### src/rtl/sm_sub_pkg.sv
// Shared types and defaults for the sign-magnitude subtractor arbiter.
// The optional ops counter is enabled by defining SM_SUB_STATS_EN.
package sm_sub_pkg;

   localparam int W_DEF       = 32;
   localparam int NUM_REQ_DEF = 4;

   typedef enum logic [1:0] {
      IDLE = 2'd0,
      CALC = 2'd1,
      RESP = 2'd2
   } state_t;

   // Sign bit on top, magnitude below.
   typedef struct packed {
      logic             sign;
      logic [W_DEF-2:0] mag;
   } sm_word_t;

   function automatic int id_width(input int num_req);
      return (num_req > 1) ? $clog2(num_req) : 1;
   endfunction

endpackage

### src/rtl/sm_sub_arbiter_if.sv
// Request/response bundle between requesters, consumer and the shared subtractor.
interface sm_sub_arbiter_if
   import sm_sub_pkg::*;
#(
   parameter int NUM_REQ = NUM_REQ_DEF,
   parameter int W       = W_DEF
);
   localparam int IDW = id_width(NUM_REQ);

   logic [NUM_REQ-1:0]        req_valid;
   logic [NUM_REQ-1:0][W-1:0] req_a;
   logic [NUM_REQ-1:0][W-1:0] req_b;
   logic [NUM_REQ-1:0]        req_ready;
   logic                      rsp_valid;
   logic                      rsp_ready;
   logic [IDW-1:0]            rsp_id;
   logic [W-1:0]              rsp_diff;
   logic                      rsp_ovf;
   logic [15:0]               ops_count;

   modport master (
      output req_valid, req_a, req_b, rsp_ready,
      input  req_ready, rsp_valid, rsp_id, rsp_diff, rsp_ovf, ops_count
   );

   modport slave (
      input  req_valid, req_a, req_b, rsp_ready,
      output req_ready, rsp_valid, rsp_id, rsp_diff, rsp_ovf, ops_count
   );

endinterface

### src/rtl/sm_sub_core.sv
// Combinational sign-magnitude a-b with magnitude saturation.
// Negative zero on input is read as +0 and never produced on output.
module sm_sub_core #(
   parameter int W = 32
) (
   input  logic [W-1:0] a,
   input  logic [W-1:0] b,
   output logic [W-1:0] diff,
   output logic         ovf
);
   logic [W-2:0] mag_a;
   logic [W-2:0] mag_b;
   logic         sign_a;
   logic         sign_nb;
   logic [W-1:0] sum;
   logic [W-2:0] mag_res;
   logic         sign_res;

   always_comb begin
      mag_a    = a[W-2:0];
      mag_b    = b[W-2:0];
      sign_a   = a[W-1] & (|mag_a);
      // a - b is treated as a + (-b); flipping the sign of a zero b keeps it +0.
      sign_nb  = ~b[W-1] & (|mag_b);
      sum      = {1'b0, mag_a} + {1'b0, mag_b};
      mag_res  = '0;
      sign_res = 1'b0;
      ovf      = 1'b0;
      if (sign_a == sign_nb) begin
         sign_res = sign_a;
         if (sum[W-1]) begin
            mag_res = '1;
            ovf     = 1'b1;
         end else begin
            mag_res = sum[W-2:0];
         end
      end else if (mag_a >= mag_b) begin
         mag_res  = mag_a - mag_b;
         sign_res = sign_a;
      end else begin
         mag_res  = mag_b - mag_a;
         sign_res = sign_nb;
      end
      diff = {sign_res & (|mag_res), mag_res};
   end

endmodule

### src/rtl/sm_sub_arbiter.sv
// Round-robin arbiter sharing one sign-magnitude subtractor: IDLE -> CALC -> RESP.
// Define SM_SUB_STATS_EN to build the saturating completed-operation counter.
module sm_sub_arbiter
   import sm_sub_pkg::*;
#(
   parameter int NUM_REQ = NUM_REQ_DEF,
   parameter int W       = W_DEF
) (
   input  logic             clk,
   input  logic             rst,
   sm_sub_arbiter_if.slave  bus
);
   localparam int IDW = id_width(NUM_REQ);
   localparam int CW  = IDW + 1;

   state_t         state_reg;
   state_t         state_next;
   logic [IDW-1:0] last_grant_reg;
   logic [IDW-1:0] id_reg;
   logic [W-1:0]   a_reg;
   logic [W-1:0]   b_reg;
   logic [W-1:0]   diff_reg;
   logic           ovf_reg;

   logic [IDW-1:0] grant_idx;
   logic           any_req;
   logic           accept;
   logic [W-1:0]   core_diff;
   logic           core_ovf;

   // Scan offsets from farthest to nearest so the requester right after last_grant wins.
   always_comb begin
      logic [CW-1:0] cand;
      grant_idx = '0;
      any_req   = 1'b0;
      cand      = '0;
      for (int i = NUM_REQ - 1; i >= 0; i--) begin
         cand = {1'b0, last_grant_reg} + CW'(i + 1);
         if (cand >= CW'(NUM_REQ)) begin
            cand = cand - CW'(NUM_REQ);
         end
         if (bus.req_valid[cand[IDW-1:0]]) begin
            grant_idx = cand[IDW-1:0];
            any_req   = 1'b1;
         end
      end
   end

   assign accept = (state_reg == IDLE) && any_req && !rst;

   generate
      for (genvar gi = 0; gi < NUM_REQ; gi++) begin : g_ready
         assign bus.req_ready[gi] = accept && (grant_idx == IDW'(gi));
      end
   endgenerate

   always_ff @(posedge clk) begin
      if (rst) begin
         state_reg <= IDLE;
      end else begin
         state_reg <= state_next;
      end
   end

   always_comb begin
      state_next = state_reg;
      case (state_reg)
         IDLE: if (any_req) state_next = CALC;
         CALC: state_next = RESP;
         RESP: if (bus.rsp_ready) state_next = IDLE;
         default: state_next = IDLE;
      endcase
   end

   always_comb begin
      bus.rsp_valid = (state_reg == RESP);
      bus.rsp_id    = id_reg;
      bus.rsp_diff  = diff_reg;
      bus.rsp_ovf   = ovf_reg;
   end

   always_ff @(posedge clk) begin
      if (rst) begin
         last_grant_reg <= IDW'(NUM_REQ - 1);
         id_reg         <= '0;
         a_reg          <= '0;
         b_reg          <= '0;
         diff_reg       <= '0;
         ovf_reg        <= 1'b0;
      end else begin
         if (accept) begin
            last_grant_reg <= grant_idx;
            id_reg         <= grant_idx;
            a_reg          <= bus.req_a[grant_idx];
            b_reg          <= bus.req_b[grant_idx];
         end
         if (state_reg == CALC) begin
            diff_reg <= core_diff;
            ovf_reg  <= core_ovf;
         end
      end
   end

   sm_sub_core #(.W(W)) u_core (
      .a    (a_reg),
      .b    (b_reg),
      .diff (core_diff),
      .ovf  (core_ovf)
   );

`ifdef SM_SUB_STATS_EN
   logic [15:0] ops_count_reg;

   always_ff @(posedge clk) begin
      if (rst) begin
         ops_count_reg <= '0;
      end else if ((state_reg == RESP) && bus.rsp_ready && (ops_count_reg != 16'hFFFF)) begin
         ops_count_reg <= ops_count_reg + 16'd1;
      end
   end

   assign bus.ops_count = ops_count_reg;
`else
   assign bus.ops_count = '0;
`endif

endmodule
### src/flat_wrapper.sv
// flat-port wrapper written by rule: the top's interface ports become plain ports
module sm_sub_arbiter_flat import sm_sub_pkg::*;
#(
   parameter int NUM_REQ = NUM_REQ_DEF,
   parameter int W       = W_DEF
)
  (clk, rst, bus_req_valid, bus_req_a, bus_req_b, bus_rsp_ready, bus_req_ready, bus_rsp_valid, bus_rsp_id, bus_rsp_diff, bus_rsp_ovf, bus_ops_count);
  sm_sub_arbiter_if #(.NUM_REQ(NUM_REQ), .W(W)) bus_i ();
  input  logic clk;
  input  logic rst;
  input wire logic [$bits(bus_i.req_valid)-1:0] bus_req_valid;
  input wire logic [$bits(bus_i.req_a)-1:0] bus_req_a;
  input wire logic [$bits(bus_i.req_b)-1:0] bus_req_b;
  input wire logic [$bits(bus_i.rsp_ready)-1:0] bus_rsp_ready;
  output wire logic [$bits(bus_i.req_ready)-1:0] bus_req_ready;
  output wire logic [$bits(bus_i.rsp_valid)-1:0] bus_rsp_valid;
  output wire logic [$bits(bus_i.rsp_id)-1:0] bus_rsp_id;
  output wire logic [$bits(bus_i.rsp_diff)-1:0] bus_rsp_diff;
  output wire logic [$bits(bus_i.rsp_ovf)-1:0] bus_rsp_ovf;
  output wire logic [$bits(bus_i.ops_count)-1:0] bus_ops_count;
  assign bus_i.req_valid = bus_req_valid;
  assign bus_i.req_a = bus_req_a;
  assign bus_i.req_b = bus_req_b;
  assign bus_i.rsp_ready = bus_rsp_ready;
  assign bus_req_ready = bus_i.req_ready;
  assign bus_rsp_valid = bus_i.rsp_valid;
  assign bus_rsp_id = bus_i.rsp_id;
  assign bus_rsp_diff = bus_i.rsp_diff;
  assign bus_rsp_ovf = bus_i.rsp_ovf;
  assign bus_ops_count = bus_i.ops_count;
  sm_sub_arbiter #(.NUM_REQ(NUM_REQ), .W(W)) u_core (.clk(clk), .rst(rst), .bus(bus_i));
endmodule
### config.mk
export PLATFORM = asap7
export DESIGN_NAME = sm_sub_arbiter_flat
export DESIGN_NICKNAME = d
export VERILOG_FILES = /design/src/rtl/sm_sub_pkg.sv /design/src/rtl/sm_sub_arbiter_if.sv /design/src/rtl/sm_sub_core.sv /design/src/rtl/sm_sub_arbiter.sv /design/src/flat_wrapper.sv
export SDC_FILE = /design/constraint.sdc
export NUM_CORES = 1
export LEC_CHECK = 0
export ABC_AREA = 1
export BUFFER_PORTS_ARGS = -buffer_cell BUFx4_ASAP7_75t_R
export CORE_AREA = 2 2 26.5 26.7
export CORNER = TC
export CTS_BUF_LIST = BUFx2_ASAP7_75t_R BUFx4_ASAP7_75t_R BUFx8_ASAP7_75t_R
export DETAILED_ROUTE_END_ITERATION = 8
export DIE_AREA = 0 0 28.5 28.7
export GPL_ROUTABILITY_DRIVEN = 0
export PLACE_DENSITY_LB_ADDON = 0.25
export SYNTH_ARGS = -nofsm -noshare
export SYNTH_HDL_FRONTEND = slang
export SYNTH_SLANG_ARGS = --single-unit
### constraint.sdc
# times in ps, capacitances in fF
create_clock -name clk -period 570 [get_ports clk]
set_input_delay 85.5 -clock clk [delete_from_list [all_inputs] [get_ports clk]]
set_output_delay 85.5 -clock clk [all_outputs]
set_load 2 [all_outputs]
==> run summary, run 1 <==
Hold Crit Class = primary input to register
Total clock sinks = 103
Post-Route WL = 6.835 mm
Peak Freq = 1.853 GHz
Final Cycle Share = 0.9469
Netlist Area Pre-Place = 207.5 um2
Slowest library cell on the worst path = DFFHQNx1
Port Buffer Count = 302
Post-CTS Setup Bufs = 0
Unrepaired setup endpoints after global routing = false
Ys flop type = DFFHQNx1
Post-CTS Hold Fix Bufs = 0
Tightest Pin Transition = 197.5 ps
Critical Path, Cell by Cell = INVx1 -> AO21x1 -> AND2x2 -> AO21x1 -> AO21x1 -> NOR2x1 -> AOI21x1 -> INVx1 -> NOR2x1 -> BUFx4
Reg-to-reg endpoint = u_core.bus.rsp_diff[31]$_SDFFE_PP0P_
Yosys reg bits = 103
CTS Buffer Depth = 2
Drt wl/cell = 2.911 um
DP HPWL = 6.044 mm
Die height = 28.70 um
Net count, final = 2430
Max-Cap Viols = 0
Count leader, synth = INVx1
FF-to-FF Start = u_core.b_reg[26]$_SDFFE_PP0P_
Clock Latency Late Sink = 62 ps
# diodes = 0
Setup-failing EPs final = 0
Clk pin slew, worst setup/hold paths = 21 ps
CTS tree = done
H-tree levels = 3
Clock Skew = 5.257 ps
Critical path endpoint = bus_req_ready[0]
Crit path DAT = 454 ps
Seq/Total Area, Yosys = 0.1448
Global route overflow = 0
Num CTS Buffers = 9
Area growth from synthesis to layout = 15.06%
Core area = 593.1 um2
Ys async rst share = 0
DIE AREA = 818.0 um2
Share of post-route cells with drive strength above 1 = 0.2920
Die W = 28.50 um
CP Launch Point = u_core.last_grant_reg[0]$_SDFFE_PP1P_
Synth warn = 1
Vias in the first global route = 16250
WS Path Type = register to output pin
Synth top cells by count = INVx1 (251), NOR2x1 (242), AOI21x1 (220), NAND2x1 (213), OAI21x1 (192)
Drt drc = 0
Tot GR Track Use = 0.09748
Distinct cells, synth = 34
Max Transition Viols Final = 0
Slew HR = 0.3827
Antenna-violating nets left = 0
R2R depth = 17
FF-to-FF setup slack = 55 ps
Status = finished, final reports clean
Area leader, netlist = DFFHQNx1
CTS root buffer = BUFx8
Largest cells by area after synthesis = DFFHQNx1 (14%), AOI21x1 (12%), OAI21x1 (11%), NOR2x1 (10%), NAND2x1 (9.0%)
Worst setup EP type = output pin
Delay of the slowest critical-path stage = 82 ps
Synth Instances = 1939
Crit-path max FO = 11
Vias/cell = 7.585
Initial core utilization = 0.3498
WP data required = 485 ps
Setup TNS = 0 ps
Drt pass-1 iters = 4
First-pass GRT wire length = 9.872 mm
Hold Vio Cnt, Final = 0
Syn Area/Cell = 0.1070 um2
Largest net degree at the start of global routing = 67
Worst setup SP type = register
Cell row count = 90
Via count = 17810
Critical Path Most Common Cell = AO21x1
Iter 0 DRT Violations = 323
Final min period = 539.7 ps
Yosys top cell area share = 0.1448
Io pins = 319
-- worst min-delay path by stage --
stage	startpoint	endpoint	slack (ps)	depth (start not counted)
2_1_floorplan	u_core.bus.rsp_diff[10]$_SDFFE_PP0P_	u_core.bus.rsp_diff[10]$_SDFFE_PP0P_	64	2
3_3_place_gp	u_core.bus.rsp_diff[28]$_SDFFE_PP0P_	u_core.bus.rsp_diff[28]$_SDFFE_PP0P_	66	2
3_5_place_dp	u_core.bus.rsp_diff[28]$_SDFFE_PP0P_	u_core.bus.rsp_diff[28]$_SDFFE_PP0P_	66	2
4_1_cts	rst	u_core.bus.rsp_diff[31]$_SDFFE_PP0P_	64	2
5_1_grt	rst	u_core.bus.rsp_diff[31]$_SDFFE_PP0P_	64	2
6_report	rst	u_core.bus.rsp_diff[31]$_SDFFE_PP0P_	65	2
-- layout by cell type, fill, tap and decap left out, drive strengths merged --
master / instances
AOI211: 1
FA: 3
AO32: 69
OA21: 109
MAJ: 2
OR3: 3
XOR2: 70
CKINVDC: 1
INV: 262
BUF: 337
NAND2: 227
NOR3: 3
NAND3: 13
AND3: 11
OAI21: 192
OA211: 4
OAI22: 1
XNOR2: 26
AND2: 46
AOI21: 220
AO21: 122
AND4: 14
TIELO: 16
DFFHQN: 103
NOR2: 254
AO22: 59
-- critical path: cells and delay by family (launching register included) --
family,cells,cell delay [ps]
buf+inv,3,111
compound gates,4,116
simple gates,3,79
flops,1,82
-- area by class of cell --
| cell class | count | area, um2 |
|---|---|---|
| inverter | 257 | 11.36 |
| tap | 180 | 5.249 |
| tie | 16 | 0.6998 |
| timing repair buffer | 328 | 33.39 |
| clock inverter | 6 | 0.7727 |
| fill | 3079 | 354.4 |
| multi-input combinational | 1449 | 155.7 |
| sequential | 103 | 30.03 |
| clock buffer | 9 | 1.575 |
-- repair_timing --
| action | 4_1_cts | 5_1_grt |
|---|---|---|
| hold endpoints to repair | 0 | 0 |
| gates resized for setup | 0 | 1 |
| endpoints found under the setup margin | 0 | 1 |
-- metrics by stage --
stage                     hold slack (ps)  std cells  instance area [um2]    util  setup slack (ps)
final                               65.36       2348                238.7  0.4025             30.28
after global routing                64.39       2348                238.7  0.4025             8.335
after floorplan                     64.43       1954                208.1       -             113.9
after global placement              66.00       2333                236.3  0.3985             62.99
after detailed placement            66.21       2333                236.3  0.3985             63.25
after CTS                           63.98       2348                238.7  0.4024             12.24
-- cells by family (layout without fill, tap and decap cells) --
| kind of cell | Yosys count | in the layout | synth area share |
|---|---|---|---|
| other | 1 | 16 | 0.0002108 |
| AND/OR/NAND/NOR | 571 | 571 | 0.2549 |
| adder cells (fa/ha/maj) | 5 | 5 | 0.004216 |
| XOR/XNOR | 96 | 96 | 0.07420 |
| buffers and inverters | 386 | 600 | 0.1051 |
| flip-flops | 103 | 103 | 0.1448 |
| AO/OA/AOI/OAI | 777 | 777 | 0.4166 |
-- per-layer routing --
layer,up-vias,wire length [um],global-route usage
M1,6901,-,-
M2,9623,2718,0.2252
M3,1148,2962,0.1772
M4,134,962,0.05411
M5,4,190,0.02110
M6,0,0,0
M7,-,0,0
Power of run 1 is left out: the tool's default activity adds up to more than one toggle a clock period on the data nets, which glitch-free logic cannot reach.
==> run 2, diff against run 1 <==
- CORE_AREA: 2 2 26.5 26.7 -> 2 2 34.5 34.7
- DIE_AREA: 0 0 28.5 28.7 -> 0 0 36.5 36.7
- PLACE_DENSITY_LB_ADDON: 0.25 -> default
- SYNTH_HIERARCHICAL: default -> 1
- SYNTH_MINIMUM_KEEP_SIZE: default -> 0
==> run 2 against run 1 <==
Effect of this change:
- core utilization shrank 12 points
- worst hold slack gained 0.83 ps
- design area grew 25%
- first-iteration DRC count shrank 6.2%
- via count grew 22%
- setup slack gained 2.6 ps
- critical endpoint unchanged
- synthesized cell count grew 29%
- sequential share of layout area shrank 2.5 points
- final cell count grew 30%
- clock skew grew 0.98 ps
- maximum frequency grew 0.48%
- clock-buffer cell count is the same
==> run summary, run 2 <==
Clock Latency Late Sink = 64 ps (+2 ps)
Setup TNS = 0 ps (unchanged)
Slowest library cell on the worst path = DFFHQNx2
M4 GRT Util = 0.04052 (-0.01358)
Share of post-route cells with drive strength above 1 = 0.2744 (-0.01762)
Max Transition Viols Final = 0 (unchanged)
Yosys top cell area share = 0.1894 (+0.04460)
Seq/Total Area, Yosys = 0.1147 (-0.03003)
GR Util M3 = 0.1454 (-0.03179)
Post-CTS Hold Fix Bufs = 0 (unchanged)
Vias in the first global route = 19470 (+20%)
Hold Vio Cnt, Final = 0 (unchanged)
Area leader, netlist = OAI21x1
Fillcell total = 5011 (+63%)
Routing usage on M2 = 0.1694 (-0.05575)
Hold Crit Class = register to register
Most crowded layer after global routing = M2
# diodes = 0 (unchanged)
Max VDD drop = 3.835 mV
Tot GR Track Use = 0.07645 (-0.02103)
Slew HR = 0.04953 (-0.3332)
Multi-input gate area = 202.4 um2 (+30%)
Synth warn = 34 (+33)
Post-Route WL = 8.771 mm (+28%)
Syn Area/Cell = 0.1043 um2 (-2.5%)
Drt drc = 0 (unchanged)
Max-Cap Viols = 0 (unchanged)
Distinct cells, synth = 38 (+12%)
Total clock sinks = 103 (unchanged)
CTS root buffer = BUFx8
Sequential Area = 30.05 um2 (about the same)
Core area = 1050 um2 (+77%)
Synth top cells by count = OAI21x1 (425), AOI21x1 (372), NAND2x1 (343), INVx1 (330), NOR2x1 (257)
Worst setup EP type = output pin
Count leader, synth = OAI21x1
Leak Pwr = 0.2563 uW
Most frequent cells in the layout = OAI21x1 (425), AOI21x1 (372), NAND2x1 (343), INVx1 (329), BUFx4 (302)
Unrepaired setup endpoints after global routing = false
Delay of the slowest critical-path stage = 99 ps (+18 ps)
Placed inst area = 294.9 um2 (+25%)
Netlist Area Pre-Place = 261.8 um2 (+26%)
WP data required = 485 ps (about the same)
Post-CTS Setup Bufs = 0 (unchanged)
Ys flop type = DFFHQNx1
Antenna-violating nets left = 0 (unchanged)
Largest cells by area after synthesis = OAI21x1 (19%), AOI21x1 (17%), DFFHQNx1 (11%), NAND2x1 (11%), NOR2x1 (8.6%)
First-pass GRT wire length = 12.49 mm (+27%)
Io pins = 319 (unchanged)
Drt wl/cell = 2.883 um (-0.95%)
WS Path Type = register to output pin
Drt pass-1 iters = 4 (unchanged)
Fin cells = 3042 (+30%)
Critical Path, Cell by Cell = NAND2x1 -> OAI21x1 -> NAND2x1 -> INVx1 -> NAND3x1 -> NAND2x2 -> INVx3 -> NAND2x2 -> NOR2x1 -> BUFx4
CTS tree = done
Crit-path max FO = 31 (+20)
Status = finished, final reports clean
CTS Buffer Depth = 2 (unchanged)
Clock Skew = 6.234 ps (+0.9778 ps)
Placed insts = 3027 (+30%)
FF-to-FF setup slack = 36 ps (-20 ps)
Vias/cell = 7.172 (-5.4%)
Setup-failing EPs final = 0 (unchanged)
Most common cell after layout, fill and taps aside = OAI21x1
Area growth from synthesis to layout = 13.71%
Peak Freq = 1.862 GHz (+0.48%)
P per Cell Area = 10360 nW/um2
Num CTS Buffers = 9 (unchanged)
Largest net degree at the start of global routing = 93 (+39%)
Die W = 36.50 um (+28%)
Ys async rst share = 0 (unchanged)
Final Cycle Share = 0.9423 (-0.004566)
Die height = 36.70 um (+28%)
Iter 0 DRT Violations = 303 (-6.2%)
Net count, final = 3003 (+24%)
DIE AREA = 1340 um2 (+64%)
Cell row count = 120 (+33%)
Initial core utilization = 0.2494 (-0.1004)
H-tree levels = 3 (unchanged)
Global route overflow = 0 (unchanged)
Synth Instances = 2509 (+29%)
DP HPWL = 7.740 mm (+28%)
Worst setup SP type = register
Finished Cell Area = 297.7 um2 (+25%)
Via count = 21820 (+22%)
Port Buffer Count = 302 (unchanged)
Clk pin slew, worst setup/hold paths = 21 ps (about the same)
Final min period = 537.1 ps (-2.603 ps)
Yosys reg bits = 103 (unchanged)
Tightest Pin Transition = 304.2 ps (+106.6 ps)
Crit path DAT = 452 ps (-3 ps)
[run 2: cell count changes after synthesis, sizes merged, moves of 54 or more]
cell,change
AND2,+54
AO22,-59
AO32,-69
AOI21,+152
INV,+85
NAND2,+127
OAI21,+233
[run 2: final timing paths]
| path | startpoint | to | cells past startpoint |
|---|---|---|---|
| setup / recovery | u_core/last_grant_reg[0]$_SDFFE_PP1P_ | bus_req_ready[0] | 10 |
| hold / removal | u_core/a_reg[9]$_SDFFE_PP0P_ | u_core/a_reg[9]$_SDFFE_PP0P_ | 2 |
| setup reg to reg | u_core/a_reg[28]$_SDFFE_PP0P_ | u_core/bus.rsp_diff[31]$_SDFFE_PP0P_ | 21 |
| hold reg to reg | u_core/a_reg[9]$_SDFFE_PP0P_ | u_core/a_reg[9]$_SDFFE_PP0P_ | 2 |
[run 2: final cells by class]
type,instances,share of cell area
inverters,342,0.05103
clock inverters,6,0.004065
flip-flops and latches,103,0.1009
well taps,301,0.02948
clock buffers,9,0.005289
repair buffers,369,0.1269
tie cells,16,0.002351
multi-input cells,1896,0.6799
[run 2: logic make-up (layout without fill, tap and decap cells)]
kind of cell,Yosys count,after routing,synth area share
other cells,1,16,0.0001671
simple gates,788,788,0.2745
buf+inv,509,726,0.1120
flops,103,103,0.1147
fa+ha+maj,8,8,0.004845
xor+xnor,107,107,0.06566
compound gates,993,993,0.4281
[run 2: repair_timing]
action | 4_1_cts | 5_1_grt
hold endpoints to repair | 0 | 0
setup endpoints to repair | 0 | 3
gates resized for setup | 0 | 1
[run 2: per-stage QoR]
step	worst slack, ps	util	total power (uW)	hold slack [ps]
after global placement	46.58	0.2809	2919	66.44
final	32.88	0.2836	3083	66.20
after detailed placement	42.35	0.2809	2921	66.10
after floorplan	93.04	-	2522	64.42
after CTS	1.084	0.2836	3066	62.61
after global routing	12.25	0.2836	3200	65.12
[run 2: per-layer routing]
metal,vias up,routed length [um]
M7,-,1
M6,2,0
M5,4,344
M4,199,1117
M3,1250,4000
M2,11830,3307
M1,8530,-
[run 2: power by group]
| group | switching, uW | leakage, uW | internal, uW | total [uW] |
|---|---|---|---|---|
| combinational | 1690 | 0.230 | 937 | 2630 |
| clock | 91.0 | 0.00292 | 60.8 | 152 |
| sequential | 16.4 | 0.0232 | 286 | 302 |
[run 2: critical path: cells and delay by family (launching register included)]
family | cells | cell delay, ps
AO/OA/AOI/OAI | 1 | 28
buffers and inverters | 3 | 94
flip-flops | 1 | 99
AND/OR/NAND/NOR | 6 | 156
No activity file was read; power rests on OpenSTA's default activity.
==> run 3, diff against run 2 <==
- CORE_AREA: 2 2 34.5 34.7 -> 2 2 23.4 23.6
- DIE_AREA: 0 0 36.5 36.7 -> 0 0 25.4 25.6
- PLACE_DENSITY: default -> 0.82
==> run 3 against run 2 <==
Effect of this change:
- the run now ends with max-slew violations unresolved
- sequential share of layout area increased by 0.18 points
- register-to-register slack lost 4 ps
- clock power decreased by 3%
- die area fell by 51%
- critical path depth grew 12
- flip-flop and latch count is the same
- sequential power barely moved
- final cell count down 5.0%
- clock skew is 1.2 ps lower
- worst hold slack improved by 0.24 ps
==> run summary, run 3 (synthesis results as in run 2) <==
Slew HR = -0.05891 (-0.1084)
Most frequent cells in the layout = OAI21x1 (425), AOI21x1 (372), NAND2x1 (343), INVx1 (329), BUFx4 (302)
Max-Cap Viols = 0 (unchanged)
H-tree levels = 3 (unchanged)
Hold Crit Class = register to register
Vias in the first global route = 20400 (+4.8%)
FF-to-FF Start = u_core/a_reg[28]$_SDFFE_PP0P_
Io pins = 319 (unchanged)
Clock Skew = 4.995 ps (-1.239 ps)
Setup-failing EPs final = 0 (unchanged)
P per Cell Area = 10310 nW/um2 (-0.42%)
Sequential Area = 30.03 um2 (about the same)
# diodes = 0 (unchanged)
NetSw = 1747 uW (-2.9%)
Critical Path, Cell by Cell = INVx1 -> INVx2 -> NAND2x1 -> NAND2x1 -> NOR2x1 -> NAND2x1 -> NOR2x2 -> INVx2 -> OAI21x1 -> AOI21x1 -> BUFx6f -> NAND2x1 -> NAND2x1 -> INVx1 -> NAND2x1 -> AOI21x1 -> NAND2x1 -> NOR2x1 -> NAND2x1 -> NOR2x1 -> AOI21x1 -> OA21x2
Worst hold stages = 2 (unchanged)
Leak Pwr = 0.2540 uW (-0.87%)
Net count, final = 2992 (-0.37%)
FF-to-FF setup slack = 32 ps (-4 ps)
Share of post-route cells with drive strength above 1 = 0.2713 (-0.003023)
Most common cell after layout, fill and taps aside = OAI21x1
Sequential share of power = 0.100 (+0.002)
Cts repair resizes = 0 (unchanged)
Antenna-violating nets left = 0 (unchanged)
CP Launch Point = u_core/a_reg[28]$_SDFFE_PP0P_
Crit path DAT = 586 ps (+134 ps)
Die W = 25.40 um (-30%)
Internal Dissipation = 1268 uW (-1.2%)
Post-CTS Hold Fix Bufs = 0 (unchanged)
Initial core utilization = 0.5754 (+0.3260)
Drt drc = 0 (unchanged)
Tightest Pin Transition = 338.9 ps (+34.70 ps)
Setup TNS = 0 ps (unchanged)
Max Transition Viols Final = 35 (+35)
Slowest library cell on the worst path = DFFHQNx1
Gate power share = 0.851 (-0.002)
Worst Path Buf+Inv = 5 (+2)
Multi-input gate area = 202.4 um2 (unchanged)
Via count = 22320 (+2.3%)
Die height = 25.60 um (-30%)
Final Cycle Share = 0.9440 (+0.001671)
Clock Latency Late Sink = 61 ps (-3 ps)
Critical Path Most Common Cell = NAND2x1
Total clock sinks = 103 (unchanged)
Cell row count = 79 (-34%)
Largest net degree at the start of global routing = 93 (unchanged)
Drt wl/cell = 2.617 um (-9.2%)
Peak Freq = 1.858 GHz (-0.18%)
Drt pass-1 iters = 4 (unchanged)
Crit-path max FO = 40 (+29%)
Clk pwr share = 0.049 (about the same)
R2R depth = 22 (+4.8%)
Reg-to-reg endpoint = u_core/bus.rsp_diff[31]$_SDFFE_PP0P_
Delay of the slowest critical-path stage = 58 ps (-41 ps)
DP HPWL = 6.703 mm (-13%)
Iter 0 DRT Violations = 332 (+9.6%)
CTS root buffer = BUFx8
Global route overflow = 0 (unchanged)
Core area = 455.0 um2 (-57%)
Placed inst area = 289.5 um2 (-1.8%)
CTS Buffer Depth = 2 (unchanged)
Final min period = 538.1 ps (+0.9524 ps)
Fillcell total = 2444 (-51%)
Violated checks = max-slew violations
Hold Vio Cnt, Final = 0 (unchanged)
Startpoint of the worst hold path = u_core/b_reg[1]$_SDFFE_PP0P_
Worst setup SP type = register
Status = finished, violations left
Clk pin slew, worst setup/hold paths = 22 ps (about the same)
Port Buffer Count = 302 (unchanged)
Hold_ws = 66.44 ps (+0.2436 ps)
Post-CTS Setup Bufs = 0 (unchanged)
Finished Cell Area = 292.4 um2 (-1.8%)
Unrepaired setup endpoints after global routing = false
CTS tree = done
Core Util, Final = 0.6428 (+0.3592)
Num CTS Buffers = 9 (unchanged)
Area growth from synthesis to layout = 11.70%
DIE AREA = 650.2 um2 (-51%)
Tot GR Track Use = 0.1380 (+0.06157)
Worst setup EP type = register
Max VDD drop = 4.572 mV (+19%)
WP data required = 618 ps (+133 ps)
CP top delay family = simple AND/OR/NAND/NOR gates
Post-Route WL = 7.560 mm (-14%)
WS Path Type = register to register
Critical path endpoint = u_core/bus.rsp_diff[31]$_SDFFE_PP0P_
CP Depth = 22 (+12)
Switching share of power = 0.5793 (-0.004227)
Vias/cell = 7.725 (+7.7%)
First-pass GRT wire length = 11.33 mm (-9.3%)
## run 3: how the worst min path moves through the flow
stage,endpoint,slack (ps)
3_5_place_dp,u_core/a_reg[9]$_SDFFE_PP0P_,66
3_3_place_gp,u_core/a_reg[9]$_SDFFE_PP0P_,66
6_report,u_core/b_reg[1]$_SDFFE_PP0P_,66
4_1_cts,u_core/b_reg[15]$_SDFFE_PP0P_,65
5_1_grt,u_core/b_reg[15]$_SDFFE_PP0P_,66
2_1_floorplan,u_core/a_reg[0]$_SDFFE_PP0P_,64
## run 3: power by group through the flow
stage / Sequential [uW] / Combinational [uW] / Clock (uW)
after floorplan: 307 / 2220 / 0
after global routing: 304 / 2660 / 155
final: 302 / 2560 / 148
after detailed placement: 311 / 2530 / 0
after CTS: 302 / 2530 / 148
after global placement: 311 / 2510 / 0
## run 3: worst reg2reg max path, delay by kind of cell, from the launching register on
family,cells,stage delay (ps)
and+or+nand+nor,12,254
DFF,1,58
buffers and inverters,5,118
AOI/OAI and AO/OA,5,96
## run 3: layout make-up
class	count	area share
inverters	342	0.05195
repair buffers	358	0.1251
clock inverters	6	0.004288
well taps	158	0.01576
tie cells	16	0.002393
multi-input cells	1896	0.6921
clock buffers	10	0.005634
flip-flops and latches	103	0.1027
## run 3: per-layer routing
layer  wire [um]  vias to the layer above  global-route usage
M7             0                        -                   0
M6             4                        0                   0
M5           445                        8             0.05112
M4          1272                      271             0.06995
M3          3481                     1785              0.2670
M2          2356                    11740              0.2879
M1             -                     8509                   -
## run 3: per-stage QoR
stage	cells	total power (uW)	setup slack, ps
2_1_floorplan	2524	2522	93.04
3_3_place_gp	2873	2820	57.70
3_5_place_dp	2873	2842	46.07
4_1_cts	2889	2984	43.87
5_1_grt	2889	3119	12.00
6_report	2889	3015	31.93
